File: src/rtl/fetch_pkg.sv
// Shared definitions for the instruction fetch stage: FSM encoding, reset PC
// default, instruction field positions and word alignment.
package fetch_pkg;

  typedef enum logic [1:0] {
    IDLE = 2'd0,
    REQ  = 2'd1,
    SKID = 2'd2
  } fetch_state_e;

  localparam logic [31:0] RESET_PC_DEFAULT = 32'h0000_0000;

  localparam int OPCODE_MSB = 31;
  localparam int OPCODE_LSB = 26;
  localparam int FUNCT_MSB  = 5;
  localparam int FUNCT_LSB  = 0;

  function automatic logic [31:0] word_align(input logic [31:0] a);
    return a & ~32'h3;
  endfunction

endpackage

File: src/rtl/instr_fetch.sv
// Instruction fetch: PC, imem request FSM and a registered instruction slot, 1 instr/cycle.
// Latency: instr valid the cycle after ack; stall parks one in-flight word in an inline skid register.
module instr_fetch
  import fetch_pkg::*;
#(
  parameter logic [31:0] RESET_PC = RESET_PC_DEFAULT
) (
  input  logic        clk,
  input  logic        reset,
  output logic        imem_req,
  output logic [31:0] imem_addr,
  input  logic        imem_ack,
  input  logic [31:0] imem_rdata,
  input  logic        stall,
  input  logic        branch_taken,
  input  logic [31:0] branch_target,
  output logic        instr_valid,
  output logic [31:0] instr,
  output logic [5:0]  opcode,
  output logic [5:0]  funct,
  output logic [31:0] pc_plus4
);

  fetch_state_e state, state_nxt;

  logic [31:0] pc, pc_nxt, pc_inc, target;
  logic [31:0] instr_nxt, pc4_nxt;
  logic        valid_nxt, slot_free;
  logic [31:0] skid_instr, skid_instr_nxt, skid_pc4, skid_pc4_nxt;
  logic [31:0] redirect_pc, redirect_pc_nxt;
  logic        redirect_pending, pending_nxt;

  assign pc_inc    = pc + 32'd4;
  assign target    = word_align(branch_target);
  assign slot_free = !instr_valid || !stall;
  assign imem_addr = pc;
  assign opcode    = instr[OPCODE_MSB:OPCODE_LSB];
  assign funct     = instr[FUNCT_MSB:FUNCT_LSB];

  always_comb begin
    state_nxt       = state;
    imem_req        = 1'b0;
    pc_nxt          = pc;
    instr_nxt       = instr;
    // A valid word with no stall is consumed at this edge.
    valid_nxt       = instr_valid && stall;
    pc4_nxt         = pc_plus4;
    skid_instr_nxt  = skid_instr;
    skid_pc4_nxt    = skid_pc4;
    redirect_pc_nxt = redirect_pc;
    pending_nxt     = redirect_pending;

    case (state)
      IDLE: begin
        state_nxt = REQ;
        if (branch_taken) pc_nxt = target;
      end
      REQ: begin
        imem_req = 1'b1;
        if (branch_taken) begin
          valid_nxt = 1'b0;
          if (imem_ack) begin
            pc_nxt      = target;
            pending_nxt = 1'b0;
          end else begin
            // Request still in flight: address must stay put until it returns.
            redirect_pc_nxt = target;
            pending_nxt     = 1'b1;
          end
        end else if (imem_ack) begin
          if (redirect_pending) begin
            pc_nxt      = redirect_pc;
            pending_nxt = 1'b0;
          end else if (slot_free) begin
            instr_nxt = imem_rdata;
            valid_nxt = 1'b1;
            pc4_nxt   = pc_inc;
            pc_nxt    = pc_inc;
          end else begin
            skid_instr_nxt = imem_rdata;
            skid_pc4_nxt   = pc_inc;
            pc_nxt         = pc_inc;
            state_nxt      = SKID;
          end
        end
      end
      SKID: begin
        if (branch_taken) begin
          valid_nxt = 1'b0;
          pc_nxt    = target;
          state_nxt = REQ;
        end else if (!stall) begin
          instr_nxt = skid_instr;
          pc4_nxt   = skid_pc4;
          valid_nxt = 1'b1;
          state_nxt = REQ;
        end
      end
      default: state_nxt = IDLE;
    endcase
  end

  always_ff @(posedge clk) begin
    if (reset) begin
      state            <= IDLE;
      pc               <= word_align(RESET_PC);
      instr            <= '0;
      instr_valid      <= 1'b0;
      pc_plus4         <= '0;
      skid_instr       <= '0;
      skid_pc4         <= '0;
      redirect_pc      <= '0;
      redirect_pending <= 1'b0;
    end else begin
      state            <= state_nxt;
      pc               <= pc_nxt;
      instr            <= instr_nxt;
      instr_valid      <= valid_nxt;
      pc_plus4         <= pc4_nxt;
      skid_instr       <= skid_instr_nxt;
      skid_pc4         <= skid_pc4_nxt;
      redirect_pc      <= redirect_pc_nxt;
      redirect_pending <= pending_nxt;
    end
  end

endmodule

File: config.mk
export PLATFORM = ihp-sg13g2
export DESIGN_NAME = instr_fetch
export DESIGN_NICKNAME = d
export VERILOG_FILES = /design/src/rtl/fetch_pkg.sv /design/src/rtl/instr_fetch.sv
export SDC_FILE = /design/constraint.sdc
export NUM_CORES = 1
export LEC_CHECK = 0
export BUFFER_PORTS_ARGS = -buffer_cell sg13g2_buf_4
export CORE_MARGIN = 35
export CORE_UTILIZATION = 47
export CTS_CLUSTER_SIZE = 5
export DETAILED_ROUTE_END_ITERATION = 16
export PLACE_DENSITY = 0.69
export SYNTH_ARGS = -nofsm -noshare
export SYNTH_HDL_FRONTEND = slang
export SYNTH_SLANG_ARGS = --single-unit
File: constraint.sdc
create_clock -name clk -period 1.85 [get_ports clk]
set_input_delay 0.0925 -clock clk [delete_from_list [all_inputs] [get_ports clk]]
set_output_delay 0.0925 -clock clk [all_outputs]
set_load 0.05 [all_outputs]
==> results.cfg, run 1 <==
[synth]
synth.most_common_cell = nand2_1
synth_top_area_share_pct = 47.9
synth-main-ff-cell = dfrbpq_1
avgSynthCellArea_um2 = 15.1
synth_common_cells = 217 x nand2_1, 188 x dfrbpq_1, 126 x a21oi_1, 116 x o21ai_1, 92 x buf_1
yosysSeqAreaShare_pct = 47.9
synth_cells = 1270
netlist_area_um2 = 19200
synth_top_area_cell = dfrbpq_1
ys_warn_count = 1
synthTopCellsByArea = dfrbpq_1 48%, nand2_1 8.2%, a21oi_1 5.9%, o21ai_1 5.5%, a221oi_1 3.8%
synth_seq_cells = 188
synth_cell_types = 35

[routing]
route.vias.total = 9994
vias_per_cell = 5.65
drtPass1Iterations = 4
routedWlPerCell_um = 26.1
first_iter_violations = 481
drc = 0
ant_nets = 0
wl_mm = 46.1

[critical_path]
crit_end = imem_addr[31]
cp_cell_sequence = nand4_1 > buf_1 > nor4_2 > nand3_1 > mux2_1 > a221oi_1
critPathMaxStageDelay_ps = 350
reg2reg_to = imem_addr[31]
required_ps = 2070
cp.depth = 6
cp.arrival_ps = 1870
crit_path_start = imem_addr[2]
r2r_slack_ps = 200
crit_fanout = 8
cp-start-kind = flip-flop
worst-path-buf-inv = 1
reg2regPathDepth = 6
cp-end-kind = flip-flop
crit_family = simple AND/OR/NAND/NOR gates
slowest_stage = nor4_2
r2r-start = imem_addr[2]
critPathKind = flip-flop to flip-flop

[sta]
slew_violations = 0
setup_viol = 0
rsz0062_at_grt = no
period_share_pct = 89.3
final.setup.tns_ps = 0
max_freq_mhz = 606
skew_ps = 11.9
setup_ws_ps = 199
drv_fanout = 1
min_period_ps = 1650
slew_headroom_pct = 85.7
finalHoldViolations = 0
tightest_slew_ps = 358

[place]
dp_hpwl_mm = 36.8
port_buffers = 172
placed_area_um2 = 23100
gp_congestion = 0.546
dp_cells = 1651
post-place-ws_ps = 221

[clock_network]
clkTransAtPathRegs_ps = 30
clkSinkCount = 188
cts_setup_buffers = 0
clkLatencyLatePin_ps = 380
clock-root-buffer = buf_8
cts_tree = built
ctsHoldBuffers = 65
cts.path.max_buffers = 3
ctsHtreeMaxLevel = 5
ctsResizeCount = 0
numCtsBuffers = 49

[die]
design.die.area_um2 = 74100
die_w_um = 272
initial_core_util_pct = 48.4
ios = 179
die_y_um = 272
core_region_area_um2 = 39700
nWellTaps = 0
row_count = 52

[grt]
grt.metal3_usage_pct = 14.0
grt_pass1_vias = 10500
grt-busiest-layer = Metal2
use_metal4_pct = 0.00577
grt_pass1_wl_mm = 69.8
grt_use_total_pct = 8.05
grt_max_degree = 17
grt.overflow.total = 0
use_metal2_pct = 18.6
grt_antenna_before_repair = 0

[final_layout]
diodes = 0
stdcell_count = 1769
nets = 1836
layout-drive-gt1-share_pct = 14.0
design_area_um2 = 25700
syn2layout_area_growth_pct = 33.5

[power_and_ir_drop]
p_int_mw = 8.64
power_density_nw_per_um2 = 413
p_comb_share_pct = 9.6
power_leakage_nw = 1050
p_sw_share_pct = 18.5
peakVddDrop_v = 0.0182
power_switching_mw = 1.96
clkPwrFrac_pct = 36.3
seqPwrFrac_pct = 54.1

[run_status]
run_status = finished, violations left
violations = fanout limit

[hold_path]
hp-class = input port to flip-flop

[flow_run]
cap_violations = 0
-- worst reg2reg max path, stage by stage (launching register included) --
cell and delay [ps]:
dfrbpq_1 270, nand4_1 120, buf_1 180, nor4_2 350, nand3_1 230, mux2_1 180
a221oi_1 170
-- layout make-up --
class | instances | area (µm²)
clock inverters | 4 | 21.8
fillers | 2016 | 14100
inverters | 41 | 236
repair buffers | 401 | 4810
multi-input cells | 894 | 8490
flip-flops and latches | 188 | 9210
clock buffers | 49 | 1500
tie cells | 192 | 1390
-- layer usage --
layer | vias up | share of wire (%) | wire [µm]
Metal5 | - | 0.0087 | 4
Metal4 | 2 | 2.7 | 1230
Metal3 | 207 | 48 | 22300
Metal2 | 4488 | 49 | 22600
Metal1 | 5297 | - | -
-- per-stage QoR --
step | total power, mW | util (%) | hold slack (ps)
after floorplan | 6.34 | - | 198
after global placement | 6.69 | 58.1 | 267
after detailed placement | 6.70 | 58.1 | 271
after CTS | 10.6 | 64.6 | 3.82
after global routing | 10.9 | 64.6 | 7.27
final | 10.6 | 64.6 | 26.0
-- cell families after synthesis --
group,after synthesis,share of synthesized area (%)
XOR/XNOR,19,1.43
multiplexers,33,3.11
AO/OA/AOI/OAI,304,16.0
flip-flops,188,47.9
other,2,0.0755
buffers and inverters,186,7.90
AND/OR/NAND/NOR,538,23.6
-- power by group through the flow --
stage               clock network, mW  logic, mW  registers [mW]
finish                           3.85       1.01            5.73
global placement                    0      0.914            5.77
detailed placement                  0      0.922            5.78
floorplan                           0      0.446            5.89
global route                     4.06       1.11            5.74
CTS                              3.89       1.01            5.73
-- how the worst min path moves through the flow --
stage	cells past startpoint	endpoint	from	slack, ps
6_report	4	pc_plus4[31]	branch_taken	30
5_1_grt	4	pc_plus4[31]	branch_taken	7
4_1_cts	4	pc_plus4[31]	branch_taken	4
3_5_place_dp	3	redirect_pc[24]	branch_target[24]	270
3_3_place_gp	3	skid_instr[26]	imem_rdata[26]	270
2_1_floorplan	2	redirect_pc[10]	branch_target[10]	200
-- placed cells by master (no fill, tap or decap), types with 65 or more instances in the layout --
master and count:
a21oi_1 126, buf_1 147, buf_4 173, dfrbpq_1 188
dlygate4sd3_1 65, nand2_1 217, nor2_1 89, nor3_1 77
o21ai_1 116, tiehi 188
-- flip-flops by register name, summed over array words and instances (netlist names) --
| name | count |
|---|---|
| imem_addr | 30 |
| instr | 32 |
| instr_valid | 1 |
| pc_plus4 | 30 |
| redirect_pc | 30 |
| redirect_pending | 1 |
| skid_instr | 32 |
| skid_pc4 | 30 |
| state | 2 |
Note: power is estimated with default switching activity, not from simulation.
==> run 2, diff against run 1 <==
--- a/config.mk
+++ b/config.mk
@@ -10,7 +10,7 @@
 export CORE_UTILIZATION = 47
 export CTS_CLUSTER_SIZE = 5
 export DETAILED_ROUTE_END_ITERATION = 16
-export PLACE_DENSITY = 0.69
+export PLACE_DENSITY = 0.7
 export SYNTH_ARGS = -nofsm -noshare
 export SYNTH_HDL_FRONTEND = slang
 export SYNTH_SLANG_ARGS = --single-unit
==> constraint.sdc (replaced) <==
create_clock -name clk -period 2.1 [get_ports clk]
set_input_delay 0.105 -clock clk [delete_from_list [all_inputs] [get_ports clk]]
set_output_delay 0.105 -clock clk [all_outputs]
set_load 0.05 [all_outputs]
==> run 2 against run 1 <==
  * Flip-flop and latch count stayed put
  * The flow still finishes with violations (fanout limit)
  * Highest routed layer is now Metal4
  * Design area fell by 0.31%
  * First-iteration DRC count up 5.4%
  * Critical endpoint unchanged
  * Setup slack gained 160 ps
  * Non-clock buffer count is 10 lower
  * Largest power group unchanged
  * Final cell count is 0.57% lower
  * Die area stayed put
==> results.cfg, run 2 (synthesized netlist as in run 1, its figures left out) <==
[run_status]
run_status = finished, violations left
violations = fanout limit

[routing]
wirelength_metal2_mm = 23.0
routedWlPerCell_um = 26.8
dr_wl_metal3_mm = 22.7
routed.top_layer = Metal4
route.vias.total = 10100
wl_mm = 47.2
drtPass1Iterations = 4
ant_nets = 0
wl_metal4_mm = 1.56
drc = 0
vias_per_cell = 5.73
first_iter_violations = 507

[sta]
setup_ws_ps = 357
min_period_ps = 1740
holdWs_ps = 42.4
finalHoldViolations = 0
skew_ps = 16.6
final.setup.tns_ps = 0
slew_headroom_pct = 85.3
drv_fanout = 1
period_share_pct = 83.0
tightest_slew_ps = 368
setup_viol = 0
rsz0062_at_grt = no
max_freq_mhz = 574
slew_violations = 0

[hold_path]
hp-start = stall
min_to = state[1]
hp-class = input port to flip-flop
min_path_cells = 4

[power_and_ir_drop]
peakVddDrop_v = 0.00784
power_leakage_nw = 1060
finalPower_mw = 9.37
power_density_nw_per_um2 = 366

[clock_network]
numCtsBuffers = 49
clkTransAtPathRegs_ps = 30
clkSinkCount = 188
cts_tree = built
ctsHtreeMaxLevel = 5
cts.path.max_buffers = 3
clock-root-buffer = buf_8
ctsResizeCount = 0
clkLatencyLatePin_ps = 380
cts_setup_buffers = 0
ctsHoldBuffers = 64

[final_layout]
fillers = 2008
reg.largest.list = instr (32), skid_instr (32)
diodes = 0
nets = 1826
stdcell_count = 1759
final_common_cell = nand2_1
final_util_pct = 64.4
design_area_um2 = 25600
syn2layout_area_growth_pct = 33.0
layout-drive-gt1-share_pct = 14.0
layout_common_cells = 217 x nand2_1, 188 x dfrbpq_1, 188 x tiehi

[critical_path]
cp.arrival_ps = 1960
cp-end-kind = flip-flop
required_ps = 2320
cp_cell_sequence = nand4_1 > nor4_2 > nand3_1 > mux2_1 > a221oi_1
crit_family = simple AND/OR/NAND/NOR gates
critPathMaxStageDelay_ps = 380
cp-start-kind = flip-flop
worst-path-buf-inv = 0
reg2regPathDepth = 5
slowest_stage = nor4_2
critPathKind = flip-flop to flip-flop
r2r_slack_ps = 360
crit_fanout = 8
reg2reg_to = imem_addr[31]
r2r-start = imem_addr[3]

[grt]
grt_use_total_pct = 8.21
grt_pass1_vias = 10400
grt.overflow.total = 0
grt_antenna_before_repair = 0
grt_max_degree = 17
grt_pass1_wl_mm = 71.4

[die]
die_w_um = 272
initial_core_util_pct = 48.4
ios = 179
die_y_um = 272
core_region_area_um2 = 39700
design.die.area_um2 = 74100
row_count = 52
nWellTaps = 0

[place]
post-place-ws_ps = 392
port_buffers = 172
dp_cells = 1642
dp_hpwl_mm = 37.4
gp_congestion = 0.540
placed_area_um2 = 23000

[flow_run]
cap_violations = 0
-- run 2: changes by cell type in the layout (fill, tap and decap cells not counted), sizes merged --
cell         change
buf              -9
dlygate4sd3      -1
-- run 2: final cells by class --
cell class / count / area, µm² / area share (%)
clock buffers: 49 / 1500 / 5.88
clock inverters: 4 / 21.8 / 0.0851
inverters: 41 / 236 / 0.922
multi-input cells: 894 / 8490 / 33.2
flip-flops and latches: 188 / 9210 / 36.0
tie cells: 192 / 1390 / 5.45
repair buffers: 391 / 4730 / 18.5
-- run 2: how the worst max path moves through the flow --
stage / end / depth (start not counted) / slack (ps) / start
2_1_floorplan: pc_plus4[25] / 9 / 530 / imem_addr[6]
3_3_place_gp: imem_addr[28] / 6 / 440 / imem_addr[3]
3_5_place_dp: imem_addr[31] / 5 / 390 / imem_addr[3]
4_1_cts: imem_addr[31] / 5 / 360 / imem_addr[3]
5_1_grt: imem_addr[31] / 5 / 220 / imem_addr[3]
6_report: imem_addr[31] / 5 / 360 / imem_addr[3]
-- run 2: routing by layer --
| metal | track usage, % | up-vias |
|---|---|---|
| Metal1 | - | 5272 |
| Metal2 | 18.9 | 4575 |
| Metal3 | 14.2 | 240 |
| Metal4 | 0.225 | 0 |
| Metal5 | 0 | - |
-- run 2: power breakdown --
| part | internal [mW] | switching [mW] |
|---|---|---|
| Sequential | 4.98 | 0.0684 |
| Clock | 2.27 | 1.16 |
| Combinational | 0.359 | 0.535 |
| Total | 7.61 | 1.76 |
-- run 2: tightest hold or removal path: cells and delay by family --
kind	cells	cell delay (ps)
buffers and inverters	1	80
AND/OR/NAND/NOR	2	130
AO/OA/AOI/OAI	1	50
==> run 3, diff against run 2 <==
==> constraint.sdc (replaced) <==
create_clock -name clk -period 1.7 [get_ports clk]
set_input_delay 0.085 -clock clk [delete_from_list [all_inputs] [get_ports clk]]
set_output_delay 0.085 -clock clk [all_outputs]
set_load 0.05 [all_outputs]
==> run 3 against run 2 <==
  * The run still ends with fanout limit unresolved
  * Hold slack improved by 220 ps
  * Sequential share of layout area decreased by 0.31 points
  * Setup slack got worse by 270 ps
  * Clock power increased by 23%
  * Register-to-register slack got worse by 270 ps
  * Flip-flop and latch count unchanged
  * Global-route usage about the same
  * First-iteration DRC count decreased by 5.3%
  * Non-clock buffer count increased by 24
  * Largest cell class unchanged
==> results.cfg, run 3 (synthesized netlist as in run 1, its figures left out) <==
[run_status]
run_status = finished, violations left
violations = fanout limit

[critical_path]
crit_family = simple AND/OR/NAND/NOR gates
required_ps = 1950
slowest_stage = or4_1
cp.arrival_ps = 1860
cp-end-kind = flip-flop
critPathKind = flip-flop to flip-flop
worst-path-buf-inv = 2
critPathMaxStageDelay_ps = 330
cp-start-kind = flip-flop
crit_top_cell = buf_2
cp_cell_sequence = nand4_1 > buf_2 > or4_1 > buf_2 > nor4_1 > mux2_1 > o21ai_1
crit_fanout = 8

[die]
die_y_um = 272
design.die.area_um2 = 74100
initial_core_util_pct = 48.4
core_region_area_um2 = 39700
nWellTaps = 0
row_count = 52
die_w_um = 272
ios = 179

[sta]
holdWs_ps = 267
rsz0062_at_grt = no
final.setup.tns_ps = 0
setup_ws_ps = 86.4
tightest_slew_ps = 362
slew_violations = 0
max_freq_mhz = 620
slew_headroom_pct = 85.6
setup_viol = 0
period_share_pct = 94.9
min_period_ps = 1610
drv_fanout = 1
finalHoldViolations = 0
skew_ps = 5.55

[clock_network]
clkTransAtPathRegs_ps = 30
ctsHtreeMaxLevel = 5
clock-root-buffer = buf_8
clkSinkCount = 188
clkLatencyLatePin_ps = 370
numCtsBuffers = 49
cts_tree = built
cts.path.max_buffers = 3

[hold_path]
hp-class = input port to flip-flop

[place]
dp_hpwl_mm = 37.4
gp_congestion = 0.545
post-place-ws_ps = -38.2
placed_area_um2 = 23200
port_buffers = 172

[flow_run]
cap_violations = 0

[grt]
grt_pass1_wl_mm = 70.9
grt.overflow.total = 0
grt_max_degree = 17
grt_antenna_before_repair = 0
grt_use_total_pct = 8.18
grt_pass1_vias = 10300

[routing]
route.vias.total = 10000
ant_nets = 0
first_iter_violations = 480
wl_mm = 46.7
drtPass1Iterations = 4
routedWlPerCell_um = 26.2
vias_per_cell = 5.62
drc = 0

[final_layout]
syn2layout_area_growth_pct = 34.2
layout_common_cells = 217 x nand2_1, 188 x dfrbpq_1, 188 x tiehi
diodes = 0
final_common_cell = nand2_1
nets = 1850
design_area_um2 = 25800
reg.largest.list = instr (32), skid_instr (32)
layout-drive-gt1-share_pct = 14.2

[power_and_ir_drop]
power_leakage_nw = 1040
peakVddDrop_v = 0.0118
power_density_nw_per_um2 = 448
finalPower_mw = 11.6
run 3: per-stage QoR:
step | utilization (%) | instances
detailed placement | 58.3 | 1662
floorplan | - | 1460
global placement | 58.3 | 1662
global route | 65.0 | 1783
finish | 65.0 | 1783
CTS | 64.9 | 1783
run 3: repair_timing:
action	CTS	global route
setup buffers	2	0
hold endpoints to repair	112	0
setup endpoints to repair	8	56
hold buffers	66	0
resized for setup	0	4
run 3: per-layer routing:
metal / global-route usage [%] / vias to the layer above / wire length (µm)
Metal1: - / 5327 / -
Metal2: 19.0 / 4500 / 23000
Metal3: 13.9 / 200 / 22300
Metal4: 0.271 / 0 / 1420
Metal5: 0 / - / 0
run 3: worst reg2reg max path, stage delays in order (launching register included):
cell and delay, ps:
dfrbpq_1 220, nand4_1 160, buf_2 160, or4_1 330
buf_2 170, nor4_1 200, mux2_1 210, o21ai_1 40
run 3: path summary, 6_finish.rpt:
kind,start,to,slack (ps),cells past startpoint
max,imem_addr[4],pc_plus4[22],90,7
min reg2reg,pc_plus4[16],pc_plus4[16],290,2
max reg2reg,imem_addr[4],pc_plus4[22],90,7
min,branch_target[12],redirect_pc[12],270,4
run 3: power breakdown:
group,internal (mW),total [mW],switching [mW]
combinational,0.455,1.13,0.675
clock,2.80,4.20,1.40
sequential,6.15,6.22,0.0705
run 3: area by class of cell:
class	instances	area [µm²]
repair buffers	415	4930
inverters	41	236
clock inverters	4	21.8
flip-flops and latches	188	9210
multi-input cells	894	8510
fillers	2018	13900
clock buffers	49	1500
tie cells	192	1390
